This design was run with modified .lib files in place of the original ASAP7 PDK's. Gate delays, capacitances and power were changed (see the excerpt below), so these are not the results of the original ASAP7. The PDK's .lef, .gds and wire RC files are unchanged.

**src/rtl/acc_2c_sat.sv**
```systemverilog
// acc_2c_sat: blocks of LEN signed samples summed with per-add overflow detect and optional saturation
module acc_2c_sat #(
  parameter int N = 4,
  parameter int LEN = 4,
  parameter bit SAT = 1
) (
  input  logic         clk,
  input  logic         rst,
  input  logic         in_valid,
  output logic         in_ready,
  input  logic [N-1:0] in_data,
  output logic         out_valid,
  input  logic         out_ready,
  output logic [N-1:0] out_data,
  output logic         out_ov
);
  localparam int CW = (LEN > 1) ? $clog2(LEN) : 1;
  typedef enum logic {ACC, HOLD} state_t;
  state_t state, state_nx;
  logic [N-1:0] acc, sum, acc_nx;
  logic [CW-1:0] cnt;
  logic ov_sticky, ov, take, pop, last;
  assign take = in_valid && in_ready;
  assign pop = out_valid && out_ready;
  assign last = cnt == CW'(LEN - 1);
  // acc and ov_sticky are cleared when a block closes, so a sample taken in HOLD already sees base 0
  assign sum = acc + in_data;
  assign ov = (acc[N-1] == in_data[N-1]) && (sum[N-1] != acc[N-1]);
  assign acc_nx = (SAT && ov) ? (in_data[N-1] ? {1'b1, {(N-1){1'b0}}} : {1'b0, {(N-1){1'b1}}}) : sum;
  always_ff @(posedge clk)
    if (rst) state <= ACC;
    else state <= state_nx;
  always_comb state_nx = take ? (last ? HOLD : ACC) : (pop ? ACC : state);
  always_comb begin
    out_valid = state == HOLD;
    in_ready = (state == ACC) || out_ready;
  end
  always_ff @(posedge clk)
    if (rst) begin
      acc <= '0;
      cnt <= '0;
      ov_sticky <= 1'b0;
      out_data <= '0;
      out_ov <= 1'b0;
    end else if (take) begin
      acc <= last ? '0 : acc_nx;
      ov_sticky <= last ? 1'b0 : (ov_sticky || ov);
      cnt <= last ? '0 : cnt + 1'b1;
      if (last) begin
        out_data <= acc_nx;
        out_ov <= ov_sticky || ov;
      end
    end
endmodule

```
**config.mk**
```make
export PLATFORM = asap7
export DESIGN_NAME = acc_2c_sat
export DESIGN_NICKNAME = d
export VERILOG_FILES = /design/src/rtl/acc_2c_sat.sv
export SDC_FILE = /design/constraint.sdc
export NUM_CORES = 1
export LEC_CHECK = 0
export BUFFER_PORTS_ARGS = -buffer_cell BUFx4_ASAP7_75t_R
export CAP_MARGIN = 20
export CORE_ASPECT_RATIO = 1.5
export CORE_MARGIN = 3
export CORE_UTILIZATION = 30
export CORNER = TC
export DETAILED_ROUTE_END_ITERATION = 6
export SLEW_MARGIN = 20
export SYNTH_ARGS = -nofsm -noshare
export SYNTH_HDL_FRONTEND = slang
export SYNTH_SLANG_ARGS = --single-unit
export TC_NLDM_LIB_FILES = /design/modified/asap7sc7p5t_AO_RVT_TT_nldm_211120.lib /design/modified/asap7sc7p5t_INVBUF_RVT_TT_nldm_220122.lib /design/modified/asap7sc7p5t_OA_RVT_TT_nldm_211120.lib /design/modified/asap7sc7p5t_SIMPLE_RVT_TT_nldm_211120.lib /design/modified/asap7sc7p5t_SEQ_RVT_TT_nldm_220123.lib
```
**constraint.sdc**
```tcl
# times in ps, capacitances in fF
create_clock -name clk -period 470 [get_ports clk]
set_input_delay 70.5 -clock clk [delete_from_list [all_inputs] [get_ports clk]]
set_output_delay 70.5 -clock clk [all_outputs]
set_load 10 [all_outputs]
```
**asap7_excerpts/config.mk**
```make
# Excerpt of asap7/config.mk
# A value set with ?= is a default, which the design's own settings replace.
export DONT_USE_CELLS          = *x1p*_ASAP7* *xp*_ASAP7*
export DONT_USE_CELLS          += SDF* ICG*
export IO_PLACER_H             ?= M4
export IO_PLACER_V             ?= M5
export PLACE_DENSITY ?= 0.60
export MIN_ROUTING_LAYER       ?= M2
export MIN_CLK_ROUTING_LAYER   ?= M4
export MAX_ROUTING_LAYER       ?= M7
```
**asap7_excerpts/tech.lef**
```lef
# Excerpt of asap7/lef/asap7_tech_1x_201209.lef
LAYER M2
  TYPE ROUTING ;
  DIRECTION HORIZONTAL ;
  WIDTH 0.018 ;
  PITCH 0.045 0.036 ;
END M2
LAYER M3
  TYPE ROUTING ;
  DIRECTION VERTICAL ;
  PITCH 0.036 ;
  WIDTH 0.018 ;
END M3
LAYER M4
  TYPE ROUTING ;
  DIRECTION HORIZONTAL ;
  PITCH 0.048 ;
  WIDTH 0.024 ;
END M4
LAYER M5
  TYPE ROUTING ;
  DIRECTION VERTICAL ;
  PITCH 0.048 ;
  WIDTH 0.024 ;
END M5
LAYER M6
  TYPE ROUTING ;
  DIRECTION HORIZONTAL ;
  PITCH 0.064 ;
  WIDTH 0.032 ;
END M6
LAYER M7
  TYPE ROUTING ;
  DIRECTION VERTICAL ;
  PITCH 0.064 ;
  WIDTH 0.032 ;
  TYPE ROUTING ;
  DIRECTION VERTICAL ;
END M7
# Excerpt of asap7/lef/asap7sc7p5t_28_R_1x_220121a.lef
SITE asap7sc7p5t
  CLASS CORE ;
  SIZE 0.054 BY 0.270 ;
END asap7sc7p5t
```
**asap7_excerpts/setRC.tcl**
```tcl
# Excerpt of asap7/setRC.tcl
# Resistance in kohm and capacitance in fF, per um of wire. Final timing uses extracted values instead.
set_layer_rc -layer M2 -resistance 4.62311E-02 -capacitance 1.84542E-01
set_layer_rc -layer M3 -resistance 3.63251E-02 -capacitance 1.53955E-01
set_layer_rc -layer M4 -resistance 2.03083E-02 -capacitance 1.89434E-01
set_layer_rc -layer M5 -resistance 1.93005E-02 -capacitance 1.71593E-01
set_layer_rc -layer M6 -resistance 1.18619E-02 -capacitance 1.76146E-01
set_layer_rc -layer M7 -resistance 1.25311E-02 -capacitance 1.47030E-01
set_wire_rc -signal -resistance 3.23151E-02 -capacitance 1.73323E-01
set_wire_rc -clock -resistance 5.13971E-02 -capacitance 1.44549E-01
```
**asap7_excerpts/modified/cells.lib**
```liberty
/* modified .lib (not the original values) */
/* Excerpt of the modified library that the flow read. Cells: for some kinds of gate, the type with
   the most instances after synthesis (run 1). It also covers part of the worst setup path after
   layout (run 1). Delay tables are given for some arcs of that path, cut to the rows and columns
   near its slews and loads. Of an arc's conditions, only those that set its delay on the path are
   kept. Further tables are examples, with their first few index points only. All files have the
   units and conditions of the first. Everything else is left out. */
/* /design/modified/asap7sc7p5t_AO_RVT_TT_nldm_211120.lib (modified) */
library (asap7sc7p5t_AO_RVT_TT_nldm_211120) {
  delay_model : table_lookup;
  capacitive_load_unit (1,ff);
  leakage_power_unit : "1pW";
  time_unit : "1ps";
  voltage_unit : "1V";
  input_threshold_pct_fall : 50;
  input_threshold_pct_rise : 50;
  nom_voltage : 0.7;
  output_threshold_pct_fall : 50;
  output_threshold_pct_rise : 50;
  slew_lower_threshold_pct_fall : 10;
  slew_lower_threshold_pct_rise : 10;
  slew_upper_threshold_pct_fall : 90;
  slew_upper_threshold_pct_rise : 90;
  lu_table_template (delay_template_7x7_x1) {
    variable_1 : input_net_transition;
    variable_2 : total_output_net_capacitance;
  }
  power_lut_template (power_template_7x7_x1) {
    variable_1 : input_transition_time;
    variable_2 : total_output_net_capacitance;
  }
  cell (AO21x1_ASAP7_75t_R) {
    area : 0.08748;
    leakage_power () {
      value : 52.1732;
    }
    pin (Y) {
      direction : output;
      function : "(A1 * A2) + (B)";
      timing () {
        related_pin : "A1";
        timing_sense : positive_unate;
        timing_type : combinational;
        cell_fall (delay_template_7x7_x1) {
          index_1 ("10, 20");
          index_2 ("0.72, 1.44");
          values ( \
            "17.7815, 20.3366", \
            "20.5189, 23.064" \
          );
        }
      }
      internal_power () {
        related_pin : "B";
        when : "(!A1 * !A2)";
        rise_power (power_template_7x7_x1) {
          index_1 ("5, 10");
          index_2 ("0.72, 1.44, 2.88");
          values ( \
            "0.135436, 0.140869, 0.145316", \
            "0.129862, 0.134988, 0.139599" \
          );
        }
      }
    }
    pin (A1) {
      direction : input;
      capacitance : 0.711712;
      rise_capacitance : 0.711712;
      fall_capacitance : 0.700773;
    }
    pin (A2) {
      direction : input;
      capacitance : 0.729626;
      rise_capacitance : 0.729626;
      fall_capacitance : 0.729101;
    }
    pin (B) {
      direction : input;
      capacitance : 0.730543;
      rise_capacitance : 0.722573;
      fall_capacitance : 0.730543;
    }
  }
  cell (AO32x1_ASAP7_75t_R) {
    area : 0.11664;
    pin (Y) {
      direction : output;
      function : "(A1 * A2 * A3) + (B1 * B2)";
      timing () {
        related_pin : "A2";
        timing_sense : positive_unate;
        timing_type : combinational;
        when : "(A1 * A3 * B1 * !B2)";
        cell_fall (delay_template_7x7_x1) {
          index_1 ("10, 20, 40");
          index_2 ("0.72, 1.44");
          values ( \
            "24.5826, 27.445", \
            "26.7515, 29.6255", \
            "30.9997, 33.8808" \
          );
        }
      }
    }
    pin (A1) {
      direction : input;
      capacitance : 0.643071;
      rise_capacitance : 0.638094;
      fall_capacitance : 0.643071;
    }
    pin (A2) {
      direction : input;
      capacitance : 0.533596;
      rise_capacitance : 0.533596;
      fall_capacitance : 0.528873;
    }
    pin (A3) {
      direction : input;
      capacitance : 0.595619;
      rise_capacitance : 0.595619;
      fall_capacitance : 0.590145;
    }
    pin (B1) {
      direction : input;
      capacitance : 0.567105;
      rise_capacitance : 0.567105;
      fall_capacitance : 0.567087;
    }
    pin (B2) {
      direction : input;
      capacitance : 0.51345;
      rise_capacitance : 0.51345;
      fall_capacitance : 0.506207;
    }
  }
}
/* /design/modified/asap7sc7p5t_INVBUF_RVT_TT_nldm_220122.lib (modified) */
library (asap7sc7p5t_INVBUF_RVT_TT_nldm_211120) {
  lu_table_template (delay_template_7x7_x1) {
    variable_1 : input_net_transition;
    variable_2 : total_output_net_capacitance;
  }
  power_lut_template (power_template_7x7_x1) {
    variable_1 : input_transition_time;
    variable_2 : total_output_net_capacitance;
  }
  cell (BUFx6f_ASAP7_75t_R) {
    area : 0.1458;
    leakage_power () {
      value : 208.729;
    }
    pin (Y) {
      direction : output;
      function : "A";
      timing () {
        related_pin : "A";
        timing_sense : positive_unate;
        timing_type : combinational;
        cell_rise (delay_template_7x7_x1) {
          index_1 ("5, 10");
          index_2 ("2.88, 5.76, 11.52");
          values ( \
            "11.4573, 13.3461, 16.6631", \
            "12.8075, 14.6924, 18.0141" \
          );
        }
      }
    }
    pin (A) {
      direction : input;
      capacitance : 1.41939;
      rise_capacitance : 1.41799;
      fall_capacitance : 1.41939;
    }
  }
  cell (INVx1_ASAP7_75t_R) {
    area : 0.04374;
    leakage_power () {
      value : 39.3923;
    }
    pin (Y) {
      direction : output;
      function : "!A";
      timing () {
        related_pin : "A";
        timing_sense : negative_unate;
        timing_type : combinational;
        cell_rise (delay_template_7x7_x1) {
          index_1 ("20, 40");
          index_2 ("1.44, 2.88");
          values ( \
            "12.3676, 17.1433", \
            "16.7659, 22.8712" \
          );
        }
      }
      internal_power () {
        related_pin : "A";
        rise_power (power_template_7x7_x1) {
          index_1 ("5, 10");
          index_2 ("0.72, 1.44");
          values ( \
            "0.199385, 0.204601", \
            "0.190629, 0.19555" \
          );
        }
      }
    }
    pin (A) {
      direction : input;
      capacitance : 0.77491;
      rise_capacitance : 0.77491;
      fall_capacitance : 0.774559;
    }
  }
}
/* /design/modified/asap7sc7p5t_OA_RVT_TT_nldm_211120.lib (modified) */
library (asap7sc7p5t_OA_RVT_TT_nldm_211120) {
  lu_table_template (delay_template_7x7_x1) {
    variable_1 : input_net_transition;
    variable_2 : total_output_net_capacitance;
  }
  cell (OA21x2_ASAP7_75t_R) {
    area : 0.10206;
    leakage_power () {
      value : 67.5724;
    }
    pin (Y) {
      direction : output;
      function : "(A1 * B) + (A2 * B)";
      timing () {
        related_pin : "A1";
        timing_sense : positive_unate;
        timing_type : combinational;
        cell_rise (delay_template_7x7_x1) {
          index_1 ("5, 10, 20");
          index_2 ("1.44, 2.88, 5.76");
          values ( \
            "21.6659, 25.4541, 32.029", \
            "23.2281, 27.0137, 33.5805", \
            "26.6284, 30.3565, 36.9348" \
          );
        }
      }
    }
    pin (A1) {
      direction : input;
      capacitance : 0.709996;
      rise_capacitance : 0.700346;
      fall_capacitance : 0.709996;
    }
    pin (A2) {
      direction : input;
      capacitance : 0.74866;
      rise_capacitance : 0.747423;
      fall_capacitance : 0.74866;
    }
    pin (B) {
      direction : input;
      capacitance : 0.732997;
      rise_capacitance : 0.732997;
      fall_capacitance : 0.723342;
    }
  }
}
/* /design/modified/asap7sc7p5t_SIMPLE_RVT_TT_nldm_211120.lib (modified) */
library (asap7sc7p5t_SIMPLE_RVT_TT_nldm_211120) {
  lu_table_template (delay_template_7x7_x1) {
    variable_1 : input_net_transition;
    variable_2 : total_output_net_capacitance;
  }
  cell (AND2x2_ASAP7_75t_R) {
    area : 0.08748;
    leakage_power () {
      value : 107.846;
    }
    pin (Y) {
      direction : output;
      function : "(A * B)";
      timing () {
        related_pin : "A";
        timing_sense : positive_unate;
        timing_type : combinational;
        cell_rise (delay_template_7x7_x1) {
          index_1 ("5, 10");
          index_2 ("1.44, 2.88, 5.76");
          values ( \
            "16.8746, 19.9862, 25.3924", \
            "17.9264, 21.0287, 26.4557" \
          );
        }
      }
    }
    pin (A) {
      direction : input;
      capacitance : 0.463993;
      rise_capacitance : 0.463993;
      fall_capacitance : 0.451299;
    }
    pin (B) {
      direction : input;
      capacitance : 0.505269;
      rise_capacitance : 0.504984;
      fall_capacitance : 0.505269;
    }
  }
  cell (FAx1_ASAP7_75t_R) {
    area : 0.20412;
    leakage_power () {
      value : 84.8756;
    }
    pin (CON) {
      direction : output;
      function : "(!A * !B) + (!A * !CI) + (!B * !CI)";
      timing () {
        related_pin : "CI";
        timing_sense : negative_unate;
        timing_type : combinational;
        when : "(!A * B)";
        cell_rise (delay_template_7x7_x1) {
          index_1 ("20, 40");
          index_2 ("0.72, 1.44, 2.88");
          values ( \
            "18.934, 23.7659, 33.1261", \
            "24.1758, 29.1788, 38.5434" \
          );
        }
      }
    }
    pin (SN) {
      direction : output;
      function : "(A * B * !CI) + (A * !B * CI) + (!A * B * CI) + (!A * !B * !CI)";
    }
    pin (A) {
      direction : input;
      capacitance : 2.48467;
      rise_capacitance : 2.47967;
      fall_capacitance : 2.48467;
    }
    pin (B) {
      direction : input;
      capacitance : 2.71553;
      rise_capacitance : 2.71437;
      fall_capacitance : 2.71553;
    }
    pin (CI) {
      direction : input;
      capacitance : 2.03247;
      rise_capacitance : 2.02953;
      fall_capacitance : 2.03247;
    }
  }
  cell (NAND2x1_ASAP7_75t_R) {
    area : 0.08748;
    leakage_power () {
      value : 69.339;
    }
    pin (Y) {
      direction : output;
      function : "(!A) + (!B)";
      timing () {
        related_pin : "A";
        timing_sense : negative_unate;
        timing_type : combinational;
        cell_fall (delay_template_7x7_x1) {
          index_1 ("10, 20, 40, 80");
          index_2 ("1.44, 2.88, 5.76");
          values ( \
            "12.2535, 16.921, 26.1563", \
            "14.7178, 19.6982, 28.9687", \
            "18.2662, 24.088, 34.3587", \
            "22.9744, 30.425, 42.7608" \
          );
        }
      }
    }
    pin (A) {
      direction : input;
      capacitance : 0.930772;
      rise_capacitance : 0.930772;
      fall_capacitance : 0.896733;
    }
    pin (B) {
      direction : input;
      capacitance : 0.930911;
      rise_capacitance : 0.929512;
      fall_capacitance : 0.930911;
    }
  }
  cell (NOR2x1_ASAP7_75t_R) {
    area : 0.08748;
    leakage_power () {
      value : 50.8789;
    }
    pin (Y) {
      direction : output;
      function : "(!A * !B)";
      timing () {
        related_pin : "A";
        timing_sense : negative_unate;
        timing_type : combinational;
        cell_rise (delay_template_7x7_x1) {
          index_1 ("5, 10, 20");
          index_2 ("0.72, 1.44");
          values ( \
            "6.07748, 7.91469", \
            "7.06208, 8.91379", \
            "8.62534, 10.6858" \
          );
        }
      }
    }
    pin (A) {
      direction : input;
      capacitance : 1.19162;
      rise_capacitance : 1.14685;
      fall_capacitance : 1.19162;
    }
    pin (B) {
      direction : input;
      capacitance : 1.21044;
      rise_capacitance : 1.21044;
      fall_capacitance : 1.2075;
    }
  }
  cell (OR2x2_ASAP7_75t_R) {
    area : 0.08748;
    leakage_power () {
      value : 67.5837;
    }
    pin (Y) {
      direction : output;
      function : "(A) + (B)";
      timing () {
        related_pin : "A";
        timing_sense : positive_unate;
        timing_type : combinational;
        cell_rise (delay_template_7x7_x1) {
          index_1 ("5, 10");
          index_2 ("1.44, 2.88");
          values ( \
            "14.9521, 17.6785", \
            "16.3778, 19.117" \
          );
        }
      }
    }
    pin (A) {
      direction : input;
      capacitance : 0.526986;
      rise_capacitance : 0.515276;
      fall_capacitance : 0.526986;
    }
    pin (B) {
      direction : input;
      capacitance : 0.541595;
      rise_capacitance : 0.541595;
      fall_capacitance : 0.540341;
    }
  }
  cell (XNOR2x1_ASAP7_75t_R) {
    area : 0.17496;
    pin (Y) {
      direction : output;
      function : "(A * B) + (!A * !B)";
      timing () {
        related_pin : "B";
        timing_sense : positive_unate;
        timing_type : combinational;
        when : "A";
        cell_rise (delay_template_7x7_x1) {
          index_1 ("40, 80");
          index_2 ("0.72, 1.44, 2.88");
          values ( \
            "31.3427, 33.8416, 38.1737", \
            "38.0773, 40.6678, 45.0655" \
          );
        }
      }
    }
    pin (A) {
      direction : input;
      capacitance : 1.99062;
      rise_capacitance : 1.94713;
      fall_capacitance : 1.99062;
    }
    pin (B) {
      direction : input;
      capacitance : 1.98642;
      rise_capacitance : 1.97213;
      fall_capacitance : 1.98642;
    }
  }
  cell (XNOR2x2_ASAP7_75t_R) {
    area : 0.16038;
    leakage_power () {
      value : 184.499;
    }
    pin (Y) {
      direction : output;
      function : "(A * B) + (!A * !B)";
    }
    pin (A) {
      direction : input;
      capacitance : 1.27418;
      rise_capacitance : 1.26859;
      fall_capacitance : 1.27418;
    }
    pin (B) {
      direction : input;
      capacitance : 1.23186;
      rise_capacitance : 1.23186;
      fall_capacitance : 1.09486;
    }
  }
}
/* /design/modified/asap7sc7p5t_SEQ_RVT_TT_nldm_220123.lib (modified) */
library (asap7sc7p5t_SEQ_RVT_TT_nldm_220123) {
  lu_table_template (delay_template_7x7) {
    variable_1 : input_net_transition;
    variable_2 : total_output_net_capacitance;
  }
  power_lut_template (passive_power_template_7x1) {
    variable_1 : input_transition_time;
  }
  cell (DFFHQNx1_ASAP7_75t_R) {
    area : 0.2916;
    leakage_power () {
      value : 98.7869;
    }
    pin (QN) {
      direction : output;
      function : "IQN";
      timing () {
        related_pin : "CLK";
        timing_sense : non_unate;
        timing_type : rising_edge;
        cell_fall (delay_template_7x7) {
          index_1 ("10, 20");
          index_2 ("1.44, 2.88");
          values ( \
            "37.7039, 43.6918", \
            "40.0604, 46.0471" \
          );
        }
      }
    }
    pin (CLK) {
      direction : input;
      capacitance : 0.436757;
      rise_capacitance : 0.43651;
      fall_capacitance : 0.436757;
      internal_power () {
        when : "(!D * !QN)";
        fall_power (passive_power_template_7x1) {
          index_1 ("5, 10");
          values ( \
            "0.975523, 0.969689" \
          );
        }
      }
    }
    pin (D) {
      direction : input;
      capacitance : 0.514116;
      rise_capacitance : 0.514116;
      fall_capacitance : 0.51125;
    }
    ff (IQN,IQNN) {
      clocked_on : "CLK";
      next_state : "!D";
    }
  }
}
```
# results with the modified .lib
# Cells and area after synthesis (run 1), for the excerpt's cell types
[synth_cells_by_type] lib_cell="INVx1" n=15 total_area_um2=0.656
[synth_cells_by_type] lib_cell="DFFHQNx1" n=13 total_area_um2=3.791
[synth_cells_by_type] lib_cell="AO21x1" n=11 total_area_um2=0.962
[synth_cells_by_type] lib_cell="AO32x1" n=4 total_area_um2=0.467
[synth_cells_by_type] lib_cell="OA21x2" n=4 total_area_um2=0.408
[synth_cells_by_type] lib_cell="OR2x2" n=4 total_area_um2=0.350
[synth_cells_by_type] lib_cell="AND2x2" n=3 total_area_um2=0.262
[synth_cells_by_type] lib_cell="XNOR2x2" n=2 total_area_um2=0.321
[synth_cells_by_type] lib_cell="BUFx6f" n=2 total_area_um2=0.292
[synth_cells_by_type] lib_cell="NAND2x1" n=2 total_area_um2=0.175
[synth_cells_by_type] lib_cell="NOR2x1" n=2 total_area_um2=0.175
[synth_cells_by_type] lib_cell="FAx1" n=1 total_area_um2=0.204
[synth_cells_by_type] lib_cell="XNOR2x1" n=1 total_area_um2=0.175
[synth_cells_by_type] lib_cell="types not in the excerpt (19)" n=23 total_area_um2=2.799
[synth_cells_by_type] lib_cell="total" n=87 total_area_um2=11.037

# Worst setup path after layout (run 1), arc by arc
# Extracted parasitics: loads include the wires, and delays are computed at the effective capacitance, not at the whole load.
[layout_launch] path_type="register to register" launch_clk_at_ps=32.3
[layout_path_arcs] lib_cell="DFFHQNx1" pins="CLK to QN" edge_in_out="rise to fall" wire_delay_in_ps=0.0 in_slew_ps=18.2 output_load_fF=2.24 cell_delay_ps=42.9
[layout_path_arcs] lib_cell="INVx1" pins="A to Y" edge_in_out="fall to rise" wire_delay_in_ps=0.2 in_slew_ps=22.5 output_load_fF=2.37 cell_delay_ps=16.0
[layout_path_arcs] lib_cell="NAND2x1" pins="A to Y" edge_in_out="rise to fall" wire_delay_in_ps=0.2 in_slew_ps=21.2 output_load_fF=2.14 cell_delay_ps=17.3
[layout_path_arcs] lib_cell="FAx1" pins="CI to CON" edge_in_out="fall to rise" wire_delay_in_ps=0.1 in_slew_ps=20.2 output_load_fF=2.12 cell_delay_ps=28.2
[layout_path_arcs] lib_cell="XNOR2x1" pins="B to Y" edge_in_out="rise to rise" wire_delay_in_ps=0.1 in_slew_ps=46.7 output_load_fF=1.27 cell_delay_ps=34.4
[layout_path_arcs] lib_cell="XNOR2x2" pins="B to Y" edge_in_out="rise to fall" wire_delay_in_ps=0.1 in_slew_ps=26.4 output_load_fF=1.52 cell_delay_ps=46.8
[layout_path_arcs] lib_cell="AO21x1" pins="A1 to Y" edge_in_out="fall to fall" wire_delay_in_ps=0.1 in_slew_ps=14.4 output_load_fF=1.39 cell_delay_ps=21.3
[layout_path_arcs] lib_cell="AO32x1" pins="A2 to Y" edge_in_out="fall to fall" wire_delay_in_ps=0.2 in_slew_ps=12.7 output_load_fF=0.55 cell_delay_ps=24.5
[layout_capture] arrival_time_ps=264.7 required_ps=498.9 path_slack_ps=234.2

# results with the modified .lib
==> impl_metrics.env, run 1 <==
export IMPL_outcome="completed"
export IMPL_crit_fanout=3
export IMPL_hp_class="flop to flop"
export IMPL_nFillCells=194
export IMPL_synth_xor_area_share_pct=5.945
export IMPL_rows=26
export IMPL_ys_warn_count=1
export IMPL_fmax_mhz=4241
export IMPL_cts_tree="done"
export IMPL_ioPinCount=15
export IMPL_die_w_um=10.95
export IMPL_synthToLayoutAreaGrowth_pct=26.02
export IMPL_drt_iter0_markers=20
export IMPL_ys_types=32
export IMPL_async_reset_ff_share_pct=0
export IMPL_final_common_cell="INVx1"
export IMPL_syn_mean_instance_area_um2=0.1269
export IMPL_worstPathCellList="INVx1, NAND2x1, FAx1, XNOR2x1, XNOR2x2, AO21x1, AO32x1"
export IMPL_coreArea_um2=34.50
export IMPL_leakage_nw=6.035
export IMPL_clk_pin_slew_worst_paths_ps=18
export IMPL_cp_start_kind="flop"
export IMPL_htree_levels=1
export IMPL_viasPerCell=5.162
export IMPL_dr_pass1_iters=2
export IMPL_die_h_um=13.43
export IMPL_vdd_drop_max_mv=1.978
export IMPL_crit_type="flop to flop"
export IMPL_p_comb_share_pct=25.5
export IMPL_grt_max_degree=13
export IMPL_place_inst=150
export IMPL_cts_hold_fix_buffers=0
export IMPL_slew_violations=0
export IMPL_final_cell_mix="INVx1 (15), BUFx4 (14), DFFHQNx1 (13)"
export IMPL_drt_total_wl_um=220
export IMPL_timing_final_crit_share_pct=50.17
export IMPL_hpwlAfterDp_um=179.5
export IMPL_grtUsagem2_pct=3.303
export IMPL_grt_pass1_wl_um=356
export IMPL_numCtsBuffers=3
export IMPL_crit_buf_inv=1
export IMPL_cts_setup_buffers=0
export IMPL_power_density_mw_per_mm2=8200
export IMPL_syn_cell_area_um2=11.04
export IMPL_relSlewSlack_pct=71.35
export IMPL_m3_usage_pct=3.659
export IMPL_drive_above_1_share_pct=40.20
export IMPL_crit_path_max_incr_delay_ps=47
export IMPL_clock_sinks=13
export IMPL_p_int_w=0.00008815
export IMPL_grt_use_total_pct=1.887
export IMPL_required_ps=499
export IMPL_die_area_um2=147.1
export IMPL_cts_resized=0
export IMPL_synth_seq_cells=13
export IMPL_synth_nets=96
export IMPL_setup_viol=0
export IMPL_grt_util_m4_pct=1.097
export IMPL_setup_tns_ps=0
export IMPL_wl_per_cell_um=1.429
export IMPL_rsz0062_at_grt="no"
export IMPL_ys_seq_area_share_pct=34.35
export IMPL_cts_path_max_buffers=2
export IMPL_fin_cells=154
export IMPL_synthFlopType="DFFHQNx1"
export IMPL_route_detailed_drc=0
export IMPL_worst_pin_slew_ps=91.68
export IMPL_min_period_ps=235.8
export IMPL_synth_comb_area_leader="compound AO/OA/AOI/OAI gates"
export IMPL_fin_skew_ps=2.088
export IMPL_port_buffers=14
export IMPL_switchingPower_w=0.00002590
export IMPL_yosys_area_share_simple_pct=14.27
export IMPL_hold_viol_final=0
export IMPL_ant_nets=0
export IMPL_num_vias=795
export IMPL_nets=112
export IMPL_crit_arrival_ps=265
export IMPL_grt_pass1_vias=784
export IMPL_grt_busiest_layer="M3"
export IMPL_maxCapViolCount=0
export IMPL_synthAdderAreaFrac_pct=3.170
export IMPL_p_seq_share_pct=56.0
export IMPL_crit_slowest_cell="XNOR2x2"
export IMPL_overflow=0
export IMPL_synth_compound_area_share_pct=31.70
export IMPL_antennaDiodeCount=0
export IMPL_clock_latency_ps=32
export IMPL_critPathCaptureType="flop"
export IMPL_crit_family="XOR/XNOR gates"
export IMPL_swShare_pct=22.71
export IMPL_p_clk_share_pct=18.5
export IMPL_cts_root_buffer="BUFx2"
export IMPL_synth_cells=87
export IMPL_gp_congestion=0.4820
export IMPL_initial_core_util_pct=32.00
-- final cells by class --
class / instances / area (um^2) / share of cell area, %
flip-flops and latches: 13 / 3.791 / 27.25
inverters: 17 / 0.8019 / 5.765
well taps: 52 / 1.516 / 10.90
multi-input cells: 54 / 6.080 / 43.71
repair buffers: 14 / 1.429 / 10.27
clock buffers: 4 / 0.2916 / 2.096
-- cells in the mapped netlist, types with 2 or more instances --
master	count	area [um^2]
AO32x1	4	0.4666
BUFx6f	2	0.2916
AO21x1	11	0.9623
NAND2x1	2	0.1750
OA21x2	4	0.4082
XNOR2x2	2	0.3208
OR2x2	4	0.3499
NOR2x1	2	0.1750
AND2x2	3	0.2624
OAI21x1	2	0.2333
INVx1	15	0.6561
INVx3	2	0.1458
AOI21x1	2	0.2333
AND3x1	2	0.1750
DFFHQNx1	13	3.791
-- worst paths after layout --
kind                                               start                        to  slack [ps]  depth (start not counted)
worst max-delay path                 acc[0]$_SDFFE_PP0P_  out_data[2]$_SDFFE_PP0P_         234                          7
worst min register to register  out_data[2]$_SDFFE_PP0P_  out_data[2]$_SDFFE_PP0P_          52                          2
worst max register to register       acc[0]$_SDFFE_PP0P_  out_data[2]$_SDFFE_PP0P_         234                          7
worst min-delay path            out_data[2]$_SDFFE_PP0P_  out_data[2]$_SDFFE_PP0P_          52                          2
-- metal layers --
| layer | wire, um | vias up |
|---|---|---|
| M1 | - | 323 |
| M2 | 76 | 423 |
| M3 | 107 | 30 |
| M4 | 18 | 17 |
| M5 | 17 | 2 |
| M6 | 0 | 0 |
| M7 | 0 | - |
-- worst reg2reg max path, stage by stage, from the launching register on --
cell	delay (ps)
DFFHQNx1	43
INVx1	16
NAND2x1	18
FAx1	28
XNOR2x1	34
XNOR2x2	47
AO21x1	21
AO32x1	25
-- power by group through the flow --
stage / Sequential, W / Clock (W) / Combinational, W
2_1_floorplan: 0.0000651 / 0 / 0.0000251
3_3_place_gp: 0.0000658 / 0 / 0.0000288
3_5_place_dp: 0.0000658 / 0 / 0.0000290
4_1_cts: 0.0000639 / 0.0000214 / 0.0000291
5_1_grt: 0.0000638 / 0.0000228 / 0.0000302
6_report: 0.0000639 / 0.0000211 / 0.0000290
-- kinds of logic (layout without fill, tap and decap cells) --
kind of cell               count (synthesis)  after routing
AOI/OAI and AO/OA                         31             31
xor gates and xnor gates                   4              4
adders and majority gates                  2              2
buffers and inverters                     20             35
DFF                                       13             13
and+or+nand+nor                           17             17
-- through the flow --
step / utilization, % / worst slack (ps) / hold slack (ps) / area (um^2) / total power [W]
after global routing: 40.32 / 228.3 / 51.56 / 13.91 / 0.0001168
after CTS: 40.32 / 234.5 / 51.82 / 13.91 / 0.0001143
final: 40.32 / 234.2 / 51.88 / 13.91 / 0.0001141
after detailed placement: 39.48 / 207.7 / 51.59 / 13.62 / 0.00009482
after global placement: 39.48 / 209.4 / 52.51 / 13.62 / 0.00009466
after floorplan: - / 233.5 / 50.29 / 11.04 / 0.00009022
-- sequential cells by signal (all words and copies together) (netlist names) --
name / cells
cnt: 2
out_data: 4
out_ov: 1
out_valid: 1
acc: 4
ov_sticky: 1
Note: power is estimated with default switching activity, not from simulation.
==> inputs of run 2 (changes only) <==
==> constraint.sdc (replaced) <==
# times in ps, capacitances in fF
create_clock -name clk -period 212 [get_ports clk]
set_input_delay 31.8 -clock clk [delete_from_list [all_inputs] [get_ports clk]]
set_output_delay 31.8 -clock clk [all_outputs]
set_load 10 [all_outputs]
# results with the modified .lib
==> run 2 against run 1 <==
The flow now finishes with violations (negative setup slack). Sequential share of layout area fell by 1.1 points. Design area rose by 4.3%. Clock skew rose by 0.051 ps. Sequential cell count did not move.
==> impl_metrics.env, run 2 (same netlist as run 1, synthesis figures left out) <==
export IMPL_outcome="finished, violations left"
export IMPL_violations="negative setup slack"
export IMPL_drt_m2_wl_um=76
export IMPL_crit_path_max_incr_delay_ps=47
export IMPL_fin_skew_ps=2.139
export IMPL_crit_slowest_cell="XNOR2x2"
export IMPL_p_int_w=0.0001998
export IMPL_antennaDiodeCount=0
export IMPL_grt_use_total_pct=1.923
export IMPL_overflow=0
export IMPL_p_seq_share_pct=54.7
export IMPL_synthToLayoutAreaGrowth_pct=31.44
export IMPL_m4WireLength_um=15
export IMPL_wl_per_cell_um=1.431
export IMPL_die_area_um2=147.1
export IMPL_initial_core_util_pct=32.00
export IMPL_hold_viol_final=0
export IMPL_clock_latency_ps=32
export IMPL_nets=118
export IMPL_vdd_drop_max_mv=4.582
export IMPL_required_ps=241
export IMPL_cts_root_buffer="BUFx2"
export IMPL_slew_violations=0
export IMPL_drt_total_wl_um=229
export IMPL_crit_family="XOR/XNOR gates"
export IMPL_power_density_mw_per_mm2=17850
export IMPL_grt_pass1_vias=808
export IMPL_clock_sinks=13
export IMPL_fmax_mhz=4294
export IMPL_switchingPower_w=0.00005918
export IMPL_cts_tree="done"
export IMPL_crit_fanout=3
export IMPL_fin_ws_ps=-20.88
export IMPL_cp_start_kind="flop"
export IMPL_critPathCaptureType="flop"
export IMPL_die_h_um=13.43
export IMPL_coreArea_um2=34.50
export IMPL_leakage_nw=6.509
export IMPL_grt_pass1_wl_um=365
export IMPL_hpwlAfterDp_um=189.8
export IMPL_swShare_pct=22.85
export IMPL_worst_pin_slew_ps=65.25
export IMPL_rsz0062_at_grt="yes"
export IMPL_cts_hold_fix_buffers=0
export IMPL_crit_buf_inv=1
export IMPL_crit_type="flop to flop"
export IMPL_clk_pin_slew_worst_paths_ps=19
export IMPL_p_comb_share_pct=27.2
export IMPL_finish_utilization_pct=42.05
export IMPL_maxCapViolCount=0
export IMPL_hp_class="input port to flop"
export IMPL_die_w_um=10.95
export IMPL_num_vias=816
export IMPL_crit_arrival_ps=262
export IMPL_power_total_w=0.0002590
export IMPL_cts_path_max_buffers=2
export IMPL_htree_levels=1
export IMPL_min_period_ps=232.9
export IMPL_timing_final_crit_share_pct=109.9
export IMPL_dr_pass1_iters=2
export IMPL_relSlewSlack_pct=79.61
export IMPL_drive_above_1_share_pct=45.37
export IMPL_numCtsBuffers=3
export IMPL_preCtsSetupSlack_ps=-17.85
export IMPL_final_cell_mix="INVx1 (14), BUFx4 (14), DFFHQNx1 (13)"
export IMPL_whs_ps=15.19
export IMPL_reg_top3="acc: 4 flops, out_data: 4 flops, cnt: 2 flops"
export IMPL_rows=26
export IMPL_viasPerCell=5.100
export IMPL_wl_m3_um=116
export IMPL_ant_nets=0
export IMPL_route_detailed_drc=0
export IMPL_p_clk_share_pct=18.1
export IMPL_port_buffers=14
export IMPL_grt_max_degree=10
export IMPL_nFillCells=199
export IMPL_gp_congestion=0.4541
export IMPL_ioPinCount=15
export IMPL_worstPathCellList="INVx2, NAND2x2, FAx1, XNOR2x1, XNOR2x2, AO21x1, AO32x1"
export IMPL_setup_viol=2
export IMPL_drt_iter0_markers=14
-- run 2: power groups by stage --
stage	clock network (W)	registers, W	logic [W]
after floorplan	0	0.000144	0.0000557
after global placement	0	0.000146	0.0000669
after detailed placement	0	0.000146	0.0000675
after CTS	0.0000475	0.000141	0.0000700
after global routing	0.0000498	0.000142	0.0000731
final	0.0000469	0.000142	0.0000704
-- run 2: area by class of cell --
| type | instances | area, um^2 | area share [%] |
|---|---|---|---|
| clock buffers | 4 | 0.2916 | 2.010 |
| inverters | 17 | 0.8165 | 5.628 |
| multi-input cells | 54 | 6.138 | 42.31 |
| flip-flops and latches | 13 | 3.791 | 26.13 |
| well taps | 52 | 1.516 | 10.45 |
| repair buffers | 20 | 1.954 | 13.47 |
-- run 2: final timing paths --
check	start	end	slack [ps]	cells after the start
hold reg to reg	out_data[2]$_SDFFE_PP0P_	out_data[2]$_SDFFE_PP0P_	52	2
setup / recovery	acc[0]$_SDFFE_PP0P_	out_data[2]$_SDFFE_PP0P_	-21	7
hold / removal	rst	out_valid$_SDFFE_PP0P_	15	2
setup reg to reg	acc[0]$_SDFFE_PP0P_	out_data[2]$_SDFFE_PP0P_	-21	7
-- run 2: timing repair --
| item | in CTS | in global routing |
|---|---|---|
| gates resized for setup | 0 | 2 |
| endpoints found under the hold margin | 0 | 0 |
| setup buffers | 1 | 0 |
| cloned | 0 | 0 |
| setup endpoints to repair | 3 | 2 |
| pin swaps | 0 | 2 |
-- run 2: routing by layer --
layer  up-vias  part of all wire (%)  global-route usage (%)
M1         336                     -                       -
M2         435                    33                   3.344
M3          29                    51                   3.842
M4          16                   6.6                   1.017
M5           0                   8.7                   1.196
M6           0                     0                       0
M7           -                     0                       0
-- run 2: worst reg2reg max path, stage delays in order (launching register included) --
cell and delay, ps:
DFFHQNx1 44, INVx2 14, NAND2x2 13, FAx1 27, XNOR2x1 38, XNOR2x2 47, AO21x1 23, AO32x1 24
-- run 2: through the flow --
| step | instance area (um^2) | setup TNS (ps) | std cells |
|---|---|---|---|
| after floorplan | 11.04 | -25.16 | 87 |
| after global placement | 14.06 | -32.32 | 155 |
| after detailed placement | 14.06 | -42.17 | 155 |
| after CTS | 14.43 | -43.86 | 160 |
| after global routing | 14.51 | -54.86 | 160 |
| final | 14.51 | -41.68 | 160 |
==> inputs of run 3 (changes only) <==
--- a/config.mk
+++ b/config.mk
@@ -5,6 +5,7 @@
 export SDC_FILE = /design/constraint.sdc
 export NUM_CORES = 1
 export LEC_CHECK = 0
+export ABC_AREA = 1
 export BUFFER_PORTS_ARGS = -buffer_cell BUFx4_ASAP7_75t_R
 export CAP_MARGIN = 20
 export CORE_ASPECT_RATIO = 1.5
# results with the modified .lib
==> run 3 against run 2 <==
The run now ends clean. Setup slack better by 48 ps. Non-clock buffer count fell by 6. Clock power up 21%. Sequential cell count did not move. Area after synthesis grew 5.5%. Sequential power is 4% lower. Sequential share of layout area shrank 0.74 points. Hold slack better by 3.4 ps. Global-route usage shrank 0.070 points. Critical path depth is 4 higher. Clock-buffer cell count unchanged. Die area grew 2.8%. Critical path type unchanged. Largest power group unchanged.
==> impl_metrics.env, run 3 <==
export IMPL_outcome="completed"
export IMPL_drive_above_1_share_pct=27.50
export IMPL_clk_pin_slew_worst_paths_ps=19
export IMPL_multiInputGateArea_um2=6.605
export IMPL_cts_tree="done"
export IMPL_r2r_cells=11
export IMPL_final_cell_mix="NOR2x1 (35), INVx1 (22), BUFx4 (14)"
export IMPL_rows=27
export IMPL_crit_fanout=4
export IMPL_power_density_mw_per_mm2=17070
export IMPL_ant_nets=0
export IMPL_yosys_top_cells_count="NOR2x1 (35), INVx1 (22), DFFHQNx1 (13), NAND2x1 (5), OAI21x1 (4)"
export IMPL_synth_top_area_cell="DFFHQNx1"
export IMPL_setup_tns_ps=0
export IMPL_leakage_nw=6.698
export IMPL_num_vias=709
export IMPL_fin_skew_ps=1.905
export IMPL_htree_levels=1
export IMPL_viasPerCell=4.075
export IMPL_setup_viol=0
export IMPL_rsz0062_at_grt="no"
export IMPL_port_buffers=14
export IMPL_synth_seq_cells=13
export IMPL_cts_hold_fix_buffers=0
export IMPL_coreArea_um2=36.61
export IMPL_synth_nets=112
export IMPL_vdd_drop_max_mv=3.959
export IMPL_synthToLayoutAreaGrowth_pct=28.16
export IMPL_maxCapViolCount=0
export IMPL_syn_mean_instance_area_um2=0.1131
export IMPL_fmax_mhz=5422
export IMPL_relSlewSlack_pct=85.33
export IMPL_gp_congestion=0.4589
export IMPL_worst_pin_slew_ps=46.94
export IMPL_drt_total_wl_um=197
export IMPL_antennaDiodeCount=0
export IMPL_grt_pass1_wl_um=352
export IMPL_route_detailed_drc=0
export IMPL_grt_use_total_pct=1.854
export IMPL_hp_class="input port to flop"
export IMPL_cts_root_buffer="BUFx2"
export IMPL_required_ps=238
export IMPL_clock_sinks=13
export IMPL_ioPinCount=15
export IMPL_crit_type="flop to flop"
export IMPL_cp_start_kind="flop"
export IMPL_syn_cell_area_um2=11.65
export IMPL_min_period_ps=184.4
export IMPL_overflow=0
export IMPL_clock_latency_ps=32
export IMPL_cts_resized=0
export IMPL_numCtsBuffers=3
export IMPL_cts_path_max_buffers=2
export IMPL_timing_final_crit_share_pct=87.00
export IMPL_hold_depth=2
export IMPL_grt_max_degree=9
export IMPL_ys_types=22
export IMPL_final_common_cell="NOR2x1"
export IMPL_placed_area_um2=14.57
export IMPL_async_reset_ff_share_pct=0
export IMPL_slew_violations=0
export IMPL_die_w_um=11.09
export IMPL_finish_utilization_pct=40.78
export IMPL_synth_cells=103
export IMPL_die_area_um2=151.1
export IMPL_synth_most_common_cell="NOR2x1"
export IMPL_synth_top_area_share_pct=32.54
export IMPL_regArea_um2=3.791
export IMPL_die_h_um=13.63
export IMPL_ys_warn_count=1
export IMPL_stdcell_area_um2=14.93
export IMPL_cts_setup_buffers=0
export IMPL_crit_arrival_ps=210
export IMPL_wl_per_cell_um=1.132
export IMPL_nFillCells=211
export IMPL_grt_pass1_vias=804
export IMPL_yosys_top_cells_area="DFFHQNx1 (33%), NOR2x1 (26%), INVx1 (8.3%)"
export IMPL_ys_seq_area_share_pct=32.54
export IMPL_critPathCaptureType="flop"
export IMPL_synthFlopType="DFFHQNx1"
export IMPL_nets=130
export IMPL_hold_viol_final=0
export IMPL_drt_iter0_markers=19
export IMPL_reg_top3="acc: 4 flops, out_data: 4 flops, cnt: 2 flops"
export IMPL_initial_core_util_pct=31.82
export IMPL_dr_pass1_iters=2
export IMPL_hpwlAfterDp_um=175.6
run 3: cell count changes after synthesis, sizes merged, moves of 3 or more:
cell,previous run,this run
AO32,4,0
OR2,4,1
NAND2,2,5
NOR2,2,37
AO21,11,2
XNOR2,3,0
INV,17,25
run 3: layout make-up:
| class | count | area share (%) |
|---|---|---|
| flip-flops and latches | 13 | 25.39 |
| clock buffers | 4 | 2.441 |
| inverters | 25 | 7.813 |
| well taps | 54 | 10.55 |
| repair buffers | 14 | 9.570 |
| multi-input cells | 64 | 44.24 |
run 3: logic make-up (layout without fill, tap and decap cells):
family | Yosys count | after routing | share of synthesized area (%)
flip-flops | 13 | 13 | 32.54
AO/OA/AOI/OAI | 11 | 11 | 10.64
adder cells (fa/ha/maj) | 2 | 2 | 2.879
AND/OR/NAND/NOR | 50 | 50 | 41.80
XOR/XNOR | 1 | 1 | 1.377
buffers and inverters | 26 | 43 | 10.76
run 3: through the flow:
step | setup slack, ps | power, W | std cells | hold slack [ps]
2_1_floorplan | 34.74 | 0.0001936 | 103 | 42.71
3_3_place_gp | 20.11 | 0.0002026 | 170 | 43.88
3_5_place_dp | 19.59 | 0.0002026 | 170 | 44.48
4_1_cts | 26.28 | 0.0002567 | 174 | 17.77
5_1_grt | 17.55 | 0.0002626 | 174 | 16.76
6_report | 27.57 | 0.0002548 | 174 | 18.56
run 3: final timing paths:
| kind | startpoint | endpoint | slack (ps) |
|---|---|---|---|
| worst max-delay path | acc[1]$_SDFFE_PP0P_ | acc[0]$_SDFFE_PP0P_ | 28 |
| worst min-delay path | rst | acc[2]$_SDFFE_PP0P_ | 19 |
| worst max register to register | acc[1]$_SDFFE_PP0P_ | acc[0]$_SDFFE_PP0P_ | 28 |
| worst min register to register | ov_sticky$_SDFFE_PP0P_ | ov_sticky$_SDFFE_PP0P_ | 44 |
run 3: where the power goes:
| part | internal (W) | switching [W] |
|---|---|---|
| sequential | 0.000132 | 0.00000439 |
| combinational | 0.0000293 | 0.0000321 |
| clock | 0.0000331 | 0.0000238 |
| total | 0.000195 | 0.0000603 |
run 3: critical path, cell delays in order, from the launching register on:
cell      delay [ps]
DFFHQNx1          56
INVx1             16
NOR2x1             9
NOR2x1             6
INVx1              7
NOR2x1            12
NOR2x1            11
NOR2x1            19
NOR2x1            17
NOR2x1            10
NOR2x1             8
NOR2x1             6
run 3: metal layers:
| metal | vias to the layer above | GRT usage [%] | wire length (um) |
|---|---|---|---|
| M3 | 20 | 3.713 | 97 |
| M7 | - | 0 | 0 |
| M5 | 0 | 0.6991 | 8 |
| M4 | 11 | 1.399 | 22 |
| M1 | 331 | - | - |
| M6 | 0 | 0 | 0 |
| M2 | 347 | 3.237 | 69 |
